===== src/rtl/muldiv_sequencer_if.sv =====
// Handshake and data bundle between the control unit and the MUL/DIV sequencer.
interface muldiv_sequencer_if #(
  parameter int WIDTH = 32
);
  logic             start;
  logic             op;
  logic             set_flags;
  logic [WIDTH-1:0] src_a;
  logic [WIDTH-1:0] src_b;
  logic             stall;
  logic             done;
  logic [WIDTH-1:0] result;
  logic [3:0]       flags_out;
  logic [1:0]       flag_w;

  modport master (
    output start, op, set_flags, src_a, src_b,
    input  stall, done, result, flags_out, flag_w
  );

  modport slave (
    input  start, op, set_flags, src_a, src_b,
    output stall, done, result, flags_out, flag_w
  );
endinterface


===== src/rtl/muldiv_sequencer.sv =====
// Iterative unsigned shift-add multiplier / restoring divider that stalls the
// pipeline for WIDTH cycles and reports result, NZCV flags and flag enables.
module muldiv_sequencer #(
  parameter int WIDTH = 32
) (
  input logic              clk,
  input logic              rst,
  muldiv_sequencer_if.slave bus
);
  localparam int CW = (WIDTH > 1) ? $clog2(WIDTH) : 1;

  typedef enum logic [1:0] {IDLE, CALC, DONE} state_t;

  state_t           state_q, state_d;
  logic [CW-1:0]    cnt_q, cnt_d;
  logic             op_q, op_d;
  logic             s_q, s_d;
  // a: multiplicand / dividend, b: multiplier / divisor, acc: product / quotient
  logic [WIDTH-1:0] a_q, a_d;
  logic [WIDTH-1:0] b_q, b_d;
  logic [WIDTH-1:0] acc_q, acc_d;
  logic [WIDTH-1:0] rem_q, rem_d;
  logic [WIDTH-1:0] result_q, result_d;
  logic [3:0]       flags_q, flags_d;

  logic [WIDTH:0]   rem_sh;
  logic             rem_ge;
  logic [WIDTH-1:0] step_a, step_b, step_acc, step_rem;

  // One iteration of the selected algorithm, computed from the current state.
  // The shifted remainder keeps one extra bit so divisors above 2^(WIDTH-1)
  // still compare correctly; after subtraction it always fits in WIDTH bits.
  always_comb begin
    rem_sh   = {rem_q, a_q[WIDTH-1]};
    rem_ge   = (rem_sh >= {1'b0, b_q});
    step_a   = a_q << 1;
    step_b   = b_q;
    step_acc = acc_q;
    step_rem = rem_q;
    if (op_q) begin
      step_rem = rem_ge ? WIDTH'(rem_sh - {1'b0, b_q}) : rem_sh[WIDTH-1:0];
      step_acc = {acc_q[WIDTH-2:0], rem_ge};
    end else begin
      step_acc = b_q[0] ? (acc_q + a_q) : acc_q;
      step_b   = b_q >> 1;
    end
  end

  // Next-state and datapath update for the IDLE/CALC/DONE sequence.
  always_comb begin
    state_d  = state_q;
    cnt_d    = cnt_q;
    op_d     = op_q;
    s_d      = s_q;
    a_d      = a_q;
    b_d      = b_q;
    acc_d    = acc_q;
    rem_d    = rem_q;
    result_d = result_q;
    flags_d  = flags_q;
    unique case (state_q)
      IDLE: begin
        if (bus.start) begin
          op_d  = bus.op;
          s_d   = bus.set_flags;
          a_d   = bus.src_a;
          b_d   = bus.src_b;
          acc_d = '0;
          rem_d = '0;
          cnt_d = '0;
          if (bus.op && (bus.src_b == '0)) begin
            result_d = '1;
            flags_d  = 4'b1001;
            state_d  = DONE;
          end else begin
            state_d = CALC;
          end
        end
      end
      CALC: begin
        a_d   = step_a;
        b_d   = step_b;
        acc_d = step_acc;
        rem_d = step_rem;
        cnt_d = cnt_q + CW'(1);
        if (cnt_q == CW'(WIDTH - 1)) begin
          result_d = step_acc;
          flags_d  = {step_acc[WIDTH-1], (step_acc == '0), 2'b00};
          state_d  = DONE;
        end
      end
      DONE: begin
        state_d = IDLE;
      end
      default: begin
        state_d = IDLE;
      end
    endcase
  end

  // State register with synchronous reset.
  always_ff @(posedge clk) begin
    if (rst) begin
      state_q  <= IDLE;
      cnt_q    <= '0;
      op_q     <= 1'b0;
      s_q      <= 1'b0;
      a_q      <= '0;
      b_q      <= '0;
      acc_q    <= '0;
      rem_q    <= '0;
      result_q <= '0;
      flags_q  <= '0;
    end else begin
      state_q  <= state_d;
      cnt_q    <= cnt_d;
      op_q     <= op_d;
      s_q      <= s_d;
      a_q      <= a_d;
      b_q      <= b_d;
      acc_q    <= acc_d;
      rem_q    <= rem_d;
      result_q <= result_d;
      flags_q  <= flags_d;
    end
  end

  // Output decode; reset overrides a same-cycle start so no stall is raised.
  always_comb begin
    bus.stall     = !rst && (((state_q == IDLE) && bus.start) || (state_q == CALC));
    bus.done      = (state_q == DONE);
    bus.flag_w    = ((state_q == DONE) && s_q) ? 2'b11 : 2'b00;
    bus.result    = result_q;
    bus.flags_out = flags_q;
  end
endmodule


===== src/flat_wrapper.sv =====
// flat-port wrapper written by rule: the top's interface ports become plain ports
module muldiv_sequencer_flat 
#(
  parameter int WIDTH = 32
)
  (clk, rst, bus_start, bus_op, bus_set_flags, bus_src_a, bus_src_b, bus_stall, bus_done, bus_result, bus_flags_out, bus_flag_w);
  muldiv_sequencer_if #(.WIDTH(WIDTH)) bus_i ();
  input logic clk;
  input logic rst;
  input wire logic [$bits(bus_i.start)-1:0] bus_start;
  input wire logic [$bits(bus_i.op)-1:0] bus_op;
  input wire logic [$bits(bus_i.set_flags)-1:0] bus_set_flags;
  input wire logic [$bits(bus_i.src_a)-1:0] bus_src_a;
  input wire logic [$bits(bus_i.src_b)-1:0] bus_src_b;
  output wire logic [$bits(bus_i.stall)-1:0] bus_stall;
  output wire logic [$bits(bus_i.done)-1:0] bus_done;
  output wire logic [$bits(bus_i.result)-1:0] bus_result;
  output wire logic [$bits(bus_i.flags_out)-1:0] bus_flags_out;
  output wire logic [$bits(bus_i.flag_w)-1:0] bus_flag_w;
  assign bus_i.start = bus_start;
  assign bus_i.op = bus_op;
  assign bus_i.set_flags = bus_set_flags;
  assign bus_i.src_a = bus_src_a;
  assign bus_i.src_b = bus_src_b;
  assign bus_stall = bus_i.stall;
  assign bus_done = bus_i.done;
  assign bus_result = bus_i.result;
  assign bus_flags_out = bus_i.flags_out;
  assign bus_flag_w = bus_i.flag_w;
  muldiv_sequencer #(.WIDTH(WIDTH)) u_core (.clk(clk), .rst(rst), .bus(bus_i));
endmodule

===== config.mk =====
export PLATFORM = asap7
export DESIGN_NAME = muldiv_sequencer_flat
export DESIGN_NICKNAME = d
export VERILOG_FILES = /design/src/rtl/muldiv_sequencer_if.sv /design/src/rtl/muldiv_sequencer.sv /design/src/flat_wrapper.sv
export SDC_FILE = /design/constraint.sdc
export NUM_CORES = 1
export LEC_CHECK = 0
export BUFFER_PORTS_ARGS = -buffer_cell BUFx2_ASAP7_75t_R
export CAP_MARGIN = 20
export CORE_ASPECT_RATIO = 2
export CORE_MARGIN = 2
export CORE_UTILIZATION = 40
export CORNER = WC
export DETAILED_ROUTE_END_ITERATION = 6
export PLACE_DENSITY = 0.7
export SYNTH_ARGS = -nofsm -noshare
export SYNTH_HDL_FRONTEND = slang
export SYNTH_SLANG_ARGS = --single-unit

===== constraint.sdc =====
# times in ps, capacitances in fF
create_clock -name clk -period 1780 [get_ports clk]
set_input_delay 267 -clock clk [delete_from_list [all_inputs] [get_ports clk]]
set_output_delay 267 -clock clk [all_outputs]
set_load 3 [all_outputs]

; After elaboration in Yosys (flattened, before gate mapping)
; Index checks and enable logic that the tools add are counted.
[totals]
reg_bits = 173
input_bits = 69
out_inout_bits = 40
word_cells = 65
[classes]
addsub = 3
magnitude_cmp = 1
n_eq_ne = 8
muxes = 27
reduce_logical = 16
[ops]
columns = operator, count
row1 = $mux W32, 11
row2 = $pmux W32 S2, 5
row3 = $logic_not A32 Y1, 2
row4 = $ge A33 B32 Y1, 1
row5 = $add A32 B32 Y32, 1
row6 = $sub A32 B32 Y32, 1
row7 = $mux W4, 3
row8 = $pmux W5 S2, 1
row9 = $mux W2, 4
row10 = $pmux W4 S2, 1
row11 = $ne A2 B1 Y1 const B, 3
row12 = $reduce_and A2 Y1, 3
row13 = $reduce_and A3 Y1, 2
row14 = $add A5 B1 Y5 const B, 1
row15 = $eq A5 B5 Y1 const B, 1
row16 = $mux W5, 1
row17 = $logic_and A1 B1 Y1, 4
row18 = $ne A2 B2 Y1 const B, 2
row19 = $pmux W2 S2, 1
row20 = $reduce_and A4 Y1, 1
row21 = $eq A2 B1 Y1 const B, 1
row22 = $eq A2 B2 Y1 const B, 1
row23 = $logic_not A2 Y1, 1
row24 = $reduce_bool A2 Y1, 1
row25 = other kinds (2), 2

; Longest topological paths before layout
; Gate-level depths: netlist (run 1).
[depth]
ltp_word = 6
depth_mapped = 19

; Least setup slack after synthesis (run 1)
; Ideal clock, no wire load.
[synth_path]
path_type = input port to flip-flop
from = input port bus_src_b[28]
to = register u_core.flags_q[2], in the netlist u_core.bus.flags_out[2]
arrival_ps = 986.0
t_required_ps = 1751.9
slack_ps = 765.8
cell_stages = 14
path_cell_list = OR4x1 -> OR5x1 -> OR3x1 -> OR4x1 -> AO22x2 -> BUFx6f -> OR4x1 -> NOR3x1 -> AND5x1 -> AND5x1 -> AND5x1 -> AND5x1 -> AND5x1 -> AO21x2
[synth_between]
elab_chain_cells = 4
[synth_rtl]
columns = element, line
row1 = start: declaration, flat_wrapper.sv:14  ; input wire logic [$bits(bus_i.src_b)-1:0] bus_src_b;
row2 = $logic_not A32 Y1, muldiv_sequencer.sv:71  ; if (bus.op && (bus.src_b == '0)) begin
row3 = $logic_and A1 B1 Y1, muldiv_sequencer.sv:71
row4 = $ne A2 B1 Y1 (no line), n/a
row5 = $reduce_and A4 Y1 (no line), n/a
row6 = end signal: assignment, muldiv_sequencer.sv:124  ; flags_q <= flags_d;
row7 = end: declaration, muldiv_sequencer.sv:24  ; logic [3:0] flags_q, flags_d;
; Every way passes these cells.
; A chain may end at the register's enable or synchronous reset.

; Worst setup path after layout (run 1)
; Same ends and word-level chain as after synthesis.

==> out/results.env, run 1 <==
FILLER_CELL_COUNT=2436
CRITPATHREQUIREDTIME_PS=1865
FINAL_MIN_PERIOD_OVER_CLOCK_PERIOD_PCT=58.8
VIA_PER_INST=7.67
DESIGN.PORTCOUNT=109
OVERFLOW=0
SYNTH-SEQ-AREA-SHARE_PCT=25.0
FIN_WS_PS=733
FIN_SETUP_TNS_PS=0
TRITONCTS.NUM_BUFFERS=17
YOSYSTOPAREACELLSHARE_PCT=25.0
DIODES=0
SYNTH.LARGEST_AREA_CELL='DFFHQNx1_ASAP7_75t_R'
POSTROUTEWIRELENGTH_UM=4710
RRSETUPSLACK_PS=759
CTS.SINK_COUNT=171
SYNTH.LIB_CELLS_USED.DISTINCT=42
POWER.LEAKAGE_nW=2790
CLK_PIN_SLEW_WORST_PATHS_PS=21
GRT_UTIL_ALL_LAYERS_PCT=7.89
STARTING_DENSITY_OF_THE_CORE_PCT=40.5
DIE_WIDTH_UM=19.8
CLOCK_LATENCY_PS=119
IO_BUFFER_COUNT=107
HOLD_START='u_core.rem_q[31]$_SDFFE_PP0P_'
TIMING.CRITICAL_PATH.SLOWEST_STAGE_CELL='AO22x2_ASAP7_75t_R'
CORE_SQ_UM=492
MAX_CAP_VIOLATIONS=0
RSZ_0062_RAISED_AFTER_GLOBAL_ROUTING='false'
PLACEMENT.SETUP.WORST_SLACK_PS=623
POST_SYNTHESIS_CELL_AREA_SQ_UM=199
RELSLEWSLACK_PCT=4.75
CELL_BY_CELL_LISTING_OF_THE_CRITICAL_PATH='BUFx2 > OR4x1 > OR5x1 > OR3x1 > OR4x1 > AO22x2 > OR4x1 > NOR3x1 > AND5x1 > AND5x1 > AND5x1 > AND5x1 > AND5x1 > AO21x2'
SYNTHESIS.NETS=1714
HOLD_DEPTH=1
CRITICAL_PATH.REG2REG.STARTPOINT='u_core.state_q[0]$_SDFFE_PP0P_'
POST-CTS-SETUP-BUFFER-COUNT=0
GRT_FIRST_PASS_WIRELENGTH_UM=7180
WORSTMARGINPINSLEW_PS=305
CHIPHEIGHT_UM=35.6
ASYNCSETRESETFLOPFRACSYNTH_PCT=0
PLACEMENTROWS=116
TIMING.CRITICAL_PATH.TO_TYPE='register'
POST-DP-HPWL_UM=3640
RESULT_OF_THE_RUN='complete, no violations'
GRT_MAX_DEGREE=85
SYNTH.AREA.TOP_CELLS='DFFHQNx1_ASAP7_75t_R 25%, XNOR2x2_ASAP7_75t_R 8.9%, AND2x2_ASAP7_75t_R 7.7%'
FIN_NETS=1723
POST_SYNTH_INST_COUNT=1643
FINAL_MAX_SLEW_VIOL_COUNT=0
GRT_PASS1_VIAS=13800
CRITPATHLAUNCHTYPE='input pin'
TRITONCTS_CLOCK_TREE='done'
REGTOREGENDPOINT='u_core.bus.flags_out[2]$_SDFFE_PP0P_'
SYNTH.FF_LATCH_COUNT=171
LEADING_REGISTER_CELL_TYPE_OUT_OF_SYNTHESIS='DFFHQNx1_ASAP7_75t_R'
ROUTE.DETAILED.WL_PER_INST_UM=2.48
SETUP_VIOL_COUNT_FINAL=0
GPL.FINAL_WEIGHTED_CONGESTION=0.573
DRT_ITER0_DRC=236
SYNTH.TOP_CELLS.BY_COUNT='187 x INVx1_ASAP7_75t_R, 176 x AND2x2_ASAP7_75t_R, 171 x DFFHQNx1_ASAP7_75t_R'
CLOCK_TREE.ROOT_CELL='BUFx8_ASAP7_75t_R'
SKEW_PS=10.9
WORST-R2R-CELL-COUNT=12
WORST_IR_DROP_VDD_mV=0.962
CTS.REPAIR.RESIZED=0
DRTANTENNAVIOLNETS=0
HOLD_VIOL=0
SLOWEST_DELAY_PS=115
HP-CLASS='register to register'
DIE_AREA_SQ_UM=703
AVGSYNTHCELLAREA_SQ_UM=0.121
MAX_FREQ_GHz=0.955
CRIT_TOP_CELL='AND5x1_ASAP7_75t_R'
AREA_GROWTH_SYN_TO_LAYOUT_PCT=7.65
POWER.DENSITY_CELL_AREA_nW_PER_UM2=1370
HOLD_WS_PS=82.9
VIAS=14600
SHORTEST_PERIOD_THE_WORST_PATH_ALLOWS_PS=1047
WHS_ENDPOINT='u_core.rem_q[31]$_SDFFE_PP0P_'
CTS_HTREE_LEVELS=4
LAYOUT-DRIVE-GT1-SHARE_PCT=41.4
TIMING.SETUP.CRITICAL_PATH_CLASS='input pin to register'
WORSTPATHMAXFANOUT=37
CRIT_ARRIVAL_PS=1132
DRT_DRC_VIOLATIONS_LEFT=0
CTS.HOLD.BUFFERS_ADDED=0
DRT-PASS1-ITER-COUNT=4
CTS_MAX_PATH_BUFFERS=2
SYNTHMOSTINSTANTIATEDCELL='INVx1_ASAP7_75t_R'
SYNTHESIS.YOSYS.WARNINGS=1
## cell type report
| cell class | count | area [sq um] | area share [%] |
|---|---|---|---|
| Clock buffer | 21 | 6.74 | 3.14 |
| Clock inverter | 11 | 2.33 | 1.09 |
| Inverter | 187 | 8.25 | 3.85 |
| Multi-Input combinational cell | 1151 | 131 | 61.2 |
| Sequential cell | 171 | 49.9 | 23.3 |
| Tap cell | 232 | 6.77 | 3.15 |
| Tie cell | 1 | 0.0437 | 0.0204 |
| Timing Repair Buffer | 123 | 9.17 | 4.28 |
## critical path, delay by kind of cell
kind,cells,cell delay [ps]
AOI/OAI and AO/OA,2,147
and+or+nand+nor,11,684
buffers and inverters,1,28
## placed cells by master (no fill, tap or decap), types with 14 or more instances in the layout
master | netlist | routed
BUFx16f_ASAP7_75t_R | 0 | 16
OAI22x1_ASAP7_75t_R | 54 | 54
XNOR2x2_ASAP7_75t_R | 110 | 110
OAI21x1_ASAP7_75t_R | 19 | 19
OR4x1_ASAP7_75t_R | 19 | 19
AND4x1_ASAP7_75t_R | 23 | 23
AND5x1_ASAP7_75t_R | 14 | 14
AND3x1_ASAP7_75t_R | 51 | 51
NOR2x1_ASAP7_75t_R | 28 | 28
MAJx2_ASAP7_75t_R | 42 | 42
AO21x1_ASAP7_75t_R | 106 | 104
AO221x1_ASAP7_75t_R | 36 | 36
OA21x2_ASAP7_75t_R | 45 | 45
AO32x1_ASAP7_75t_R | 37 | 37
OR3x1_ASAP7_75t_R | 37 | 37
AND2x2_ASAP7_75t_R | 176 | 176
OA211x2_ASAP7_75t_R | 62 | 62
NAND2x1_ASAP7_75t_R | 114 | 114
BUFx2_ASAP7_75t_R | 125 | 118
INVx1_ASAP7_75t_R | 187 | 183
XOR2x2_ASAP7_75t_R | 33 | 33
DFFHQNx1_ASAP7_75t_R | 171 | 168
OR2x2_ASAP7_75t_R | 37 | 37
AOI21x1_ASAP7_75t_R | 19 | 19
AOI211x1_ASAP7_75t_R | 35 | 35
## power by group
part	total [mW]	internal, mW	switching, mW	leakage, nW
Combinational	0.0738	0.0352	0.0364	2160
Sequential	0.107	0.0977	0.00912	453
Clock	0.113	0.0682	0.0444	171
## logic make-up (layout without fill, tap and decap cells)
| logic type | Yosys count | in the layout | share of synthesized area [%] |
|---|---|---|---|
| buf+inv | 320 | 342 | 9.08 |
| flops | 171 | 171 | 25.0 |
| other cells | 1 | 1 | 0.0220 |
| xor+xnor | 143 | 143 | 11.5 |
| compound gates | 449 | 449 | 27.8 |
| fa+ha+maj | 44 | 44 | 2.97 |
| simple gates | 515 | 515 | 23.6 |
## flip-flops by register name, summed over array words and instances (netlist names)
| name | flops |
|---|---|
| u_core.s_q | 1 |
| u_core.rem_q | 32 |
| u_core.state_q | 2 |
| u_core.op_q | 1 |
| u_core.cnt_q | 5 |
| u_core.a_q | 32 |
| u_core.acc_q | 32 |
| u_core.b_q | 32 |
| u_core.bus.flags_out | 3 |
| u_core.bus.result | 31 |
## worst max path at each step
stage	startpoint	to	slack [ps]	depth (start not counted)
global route	bus_src_b[28]	u_core.bus.flags_out[2]$_SDFFE_PP0P_	732	14
CTS	bus_src_b[28]	u_core.bus.flags_out[2]$_SDFFE_PP0P_	740	14
floorplan	bus_src_b[28]	u_core.bus.flags_out[2]$_SDFFE_PP0P_	766	14
finish	bus_src_b[28]	u_core.bus.flags_out[2]$_SDFFE_PP0P_	733	14
global placement	bus_src_b[28]	u_core.bus.flags_out[2]$_SDFFE_PP0P_	632	14
detailed placement	bus_src_b[28]	u_core.bus.flags_out[2]$_SDFFE_PP0P_	623	14
## per-layer routing
layer  up-vias  global-route usage [%]  routed length, um
M6           0                       0                  0
M2        8181                    15.1               1580
M7           -                       0                  0
M5           0                    1.59                 85
M3         613                    18.8               2650
M1        5701                       -                  -
M4          55                    2.16                396
## through the flow
step	std cells	power [mW]	utilization [%]	cell area [sq um]
after global routing	1897	0.301	43.6	214
final	1897	0.294	43.6	214
after floorplan	1643	0.174	-	199
after detailed placement	1865	0.183	41.7	205
after CTS	1897	0.295	43.6	214
after global placement	1865	0.183	41.7	205
Power figures use the tool's default switching activity.
==> run 2, diff against run 1 <==
--- a/config.mk
+++ b/config.mk
@@ -12,7 +12,7 @@
 export CORE_UTILIZATION = 40
 export CORNER = WC
 export DETAILED_ROUTE_END_ITERATION = 6
-export PLACE_DENSITY = 0.7
+export PLACE_DENSITY = 0.72
 export SYNTH_ARGS = -nofsm -noshare
 export SYNTH_HDL_FRONTEND = slang
 export SYNTH_SLANG_ARGS = --single-unit
==> constraint.sdc (replaced) <==
# times in ps, capacitances in fF
create_clock -name clk -period 870 [get_ports clk]
set_input_delay 130.5 -clock clk [delete_from_list [all_inputs] [get_ports clk]]
set_output_delay 130.5 -clock clk [all_outputs]
set_load 3 [all_outputs]
==> out/results.env, run 2 (synthesis gave the netlist of run 1 again) <==
FINAL_COMMON_CELL='INVx1_ASAP7_75t_R'
GPL.FINAL_WEIGHTED_CONGESTION=0.605  # +5.5%
POST-CTS-SETUP-BUFFER-COUNT=0  # unchanged
TRITONCTS.NUM_BUFFERS=17  # unchanged
CRITPATHLAUNCHTYPE='register'
DIE_WIDTH_UM=19.8  # unchanged
WORST-R2R-CELL-COUNT=15  # +3
SHORTEST_PERIOD_THE_WORST_PATH_ALLOWS_PS=854
FIN_NETS=1768  # +2.6%
MAX_CAP_VIOLATIONS=0  # unchanged
AREA_GROWTH_SYN_TO_LAYOUT_PCT=9.00
GRT_FIRST_PASS_WIRELENGTH_UM=7430  # +3.4%
GRT_PASS1_VIAS=13900  # +0.45%
NET-SWITCHING-POWER_mW=0.179  # +99%
VIAS=14900  # +2.3%
CRITICAL_PATH.REG2REG.STARTPOINT='u_core.acc_q[0]$_SDFFE_PP0P_'
FINAL_MIN_PERIOD_OVER_CLOCK_PERIOD_PCT=98.2
SETUP_VIOL_COUNT_FINAL=0  # unchanged
HOLD_DEPTH=3  # +2
WHS_ENDPOINT='u_core.a_q[0]$_SDFFE_PP0P_'
RRSETUPSLACK_PS=16  # -744 ps
TIMING.CRITICAL_PATH.TO_TYPE='register'
FINAL_MAX_SLEW_VIOL_COUNT=0  # unchanged
POWER.LEAKAGE_nW=2850  # +2.3%
WORST_IR_DROP_VDD_mV=2.10  # +120%
CTS.REPAIR.RESIZED=0  # unchanged
M2WIRELENGTH_UM=1560  # -0.82%
LAYOUT-DRIVE-GT1-SHARE_PCT=42.9  # +1.5 points
POST-DP-HPWL_UM=3740  # +2.6%
CLOCK_TREE.ROOT_CELL='BUFx8_ASAP7_75t_R'
CORE_SQ_UM=492  # unchanged
DRT_ITER0_DRC=382  # +62%
CTS.HOLD.BUFFERS_ADDED=0  # unchanged
CHIPHEIGHT_UM=35.6  # unchanged
CTS_MAX_PATH_BUFFERS=2  # unchanged
POWER_SWITCHING_SHARE_PCT=29.7  # -0.86 points
HOLD_VIOL=0  # unchanged
RESULT_OF_THE_RUN='complete, no violations'
P_CLK_SHARE_PCT=38.0  # -0.4 points
CELLINTERNALPOWER_mW=0.419  # +110%
POSTROUTEWIRELENGTH_UM=4880  # +3.7%
REGTOREGENDPOINT='u_core.bus.flags_out[2]$_SDFFE_PP0P_'
LAYOUT_COMMON_CELLS='184 x INVx1_ASAP7_75t_R, 176 x AND2x2_ASAP7_75t_R, 168 x DFFHQNx1_ASAP7_75t_R'
POWER.DENSITY_CELL_AREA_nW_PER_UM2=2770  # +100%
IO_BUFFER_COUNT=107  # unchanged
M4_LENGTH_UM=485  # +22%
RSZ_0062_RAISED_AFTER_GLOBAL_ROUTING='false'
DESIGN_POWER_TOTAL_mW=0.601  # +100%
CLOCK_LATENCY_PS=117  # -2 ps
MAX_FREQ_GHz=1.17
ROUTE.DETAILED.WL_PER_INST_UM=2.51  # +1.2%
COMB_POWER_SHARE_PCT=26.0  # +0.9 points
CRITPATHREQUIREDTIME_PS=962  # -903 ps
FINISH.CELL_COUNT_WITHOUT_FILLERS=1942  # +2.4%
HP-CLASS='input pin to register'
FILLER_CELL_COUNT=2411  # -1.0%
DRT_DRC_VIOLATIONS_LEFT=0  # unchanged
GRT_UTIL_ALL_LAYERS_PCT=8.19  # +0.30 points
OVERFLOW=0  # unchanged
CTS_HTREE_LEVELS=4  # unchanged
DPL.CELL_COUNT=1907  # +2.3%
PLACEMENTROWS=116  # unchanged
RELSLEWSLACK_PCT=17.4  # +13 points
SKEW_PS=10.3  # -0.628 ps
CRIT_START='u_core.acc_q[0]$_SDFFE_PP0P_'
GRT_MAX_DEGREE=69  # -19%
CTS.SINK_COUNT=171  # unchanged
DIODES=0  # unchanged
WORSTMARGINPINSLEW_PS=264  # -40.4 ps
TRITONCTS_CLOCK_TREE='done'
LAYOUT.CORE_UTILIZATION_PCT=44.1  # +0.55 points
DIE_AREA_SQ_UM=703  # unchanged
VIA_PER_INST=7.66  # -0.12%
WORSTPATHMAXFANOUT=3  # -92%
STARTING_DENSITY_OF_THE_CORE_PCT=40.5  # unchanged
CLK_PIN_SLEW_WORST_PATHS_PS=20  # about the same
TIMING.SETUP.CRITICAL_PATH_CLASS='register to register'
SEQPWRFRAC_PCT=36.0  # -0.5 points
DRT-PASS1-ITER-COUNT=4  # unchanged
CRIT_ARRIVAL_PS=947  # -185 ps
HOLD_START='bus_src_a[0]'
DESIGN.PORTCOUNT=109  # unchanged
M3_LENGTH_UM=2750  # +3.5%
DRTANTENNAVIOLNETS=0  # unchanged
==> run 2: per-layer routing <==
layer	share of wire, %	track usage, %
M7	0	0
M4	9.9	2.21
M6	0	0
M3	56	19.4
M2	32	15.9
M5	1.8	1.59
==> run 2: worst max-delay path by stage <==
stage / end / slack, ps
CTS: u_core.bus.flags_out[2]$_SDFFE_PP0P_ / 3
global route: u_core.bus.flags_out[2]$_SDFFE_PP0P_ / 3
finish: u_core.bus.flags_out[2]$_SDFFE_PP0P_ / 16
detailed placement: u_core.bus.flags_out[2]$_SDFFE_PP0P_ / -46
global placement: u_core.bus.flags_out[2]$_SDFFE_PP0P_ / -41
floorplan: u_core.bus.flags_out[2]$_SDFFE_PP0P_ / 3
==> run 2: final cells by class <==
type,count,area (sq um),share of cell area [%]
Tie cell,1,0.0437,0.0201
Clock buffer,25,7.29,3.36
Inverter,187,8.24,3.79
Sequential cell,171,49.9,23.0
Multi-Input combinational cell,1151,131,60.4
Tap cell,232,6.77,3.12
Timing Repair Buffer,168,12.5,5.76
Clock inverter,7,1.15,0.530
==> run 2: power by group through the flow <==
| stage | clock network, mW | registers (mW) | logic, mW |
|---|---|---|---|
| floorplan | 0 | 0.217 | 0.136 |
| global placement | 0 | 0.221 | 0.154 |
| detailed placement | 0 | 0.222 | 0.155 |
| CTS | 0.230 | 0.216 | 0.156 |
| global route | 0.236 | 0.217 | 0.163 |
| finish | 0.228 | 0.216 | 0.156 |
==> run 2: critical path: stages, from the launching register on <==
cell and delay, ps:
DFFHQNx1_ASAP7_75t_R 84, NOR2x1_ASAP7_75t_R 31, FAx1_ASAP7_75t_R 42, MAJx2_ASAP7_75t_R 52, MAJx2_ASAP7_75t_R 46, OA21x2_ASAP7_75t_R 44, OA21x2_ASAP7_75t_R 48, XNOR2x2_ASAP7_75t_R 51
OA21x2_ASAP7_75t_R 34, OA31x2_ASAP7_75t_R 45, AND5x1_ASAP7_75t_R 63, AND5x1_ASAP7_75t_R 65, AND5x1_ASAP7_75t_R 67, AND5x1_ASAP7_75t_R 63, AND5x1_ASAP7_75t_R 62, AO21x2_ASAP7_75t_R 33
==> run 2: through the flow <==
step	hold WS [ps]	instance area [sq um]	setup TNS [ps]	setup WS [ps]
finish	53.5	217	0	15.6
global route	48.3	217	0	2.76
CTS	49.0	217	0	2.51
detailed placement	81.7	208	-46.2	-46.2
global placement	80.6	208	-40.5	-40.5
floorplan	77.8	199	0	3.05
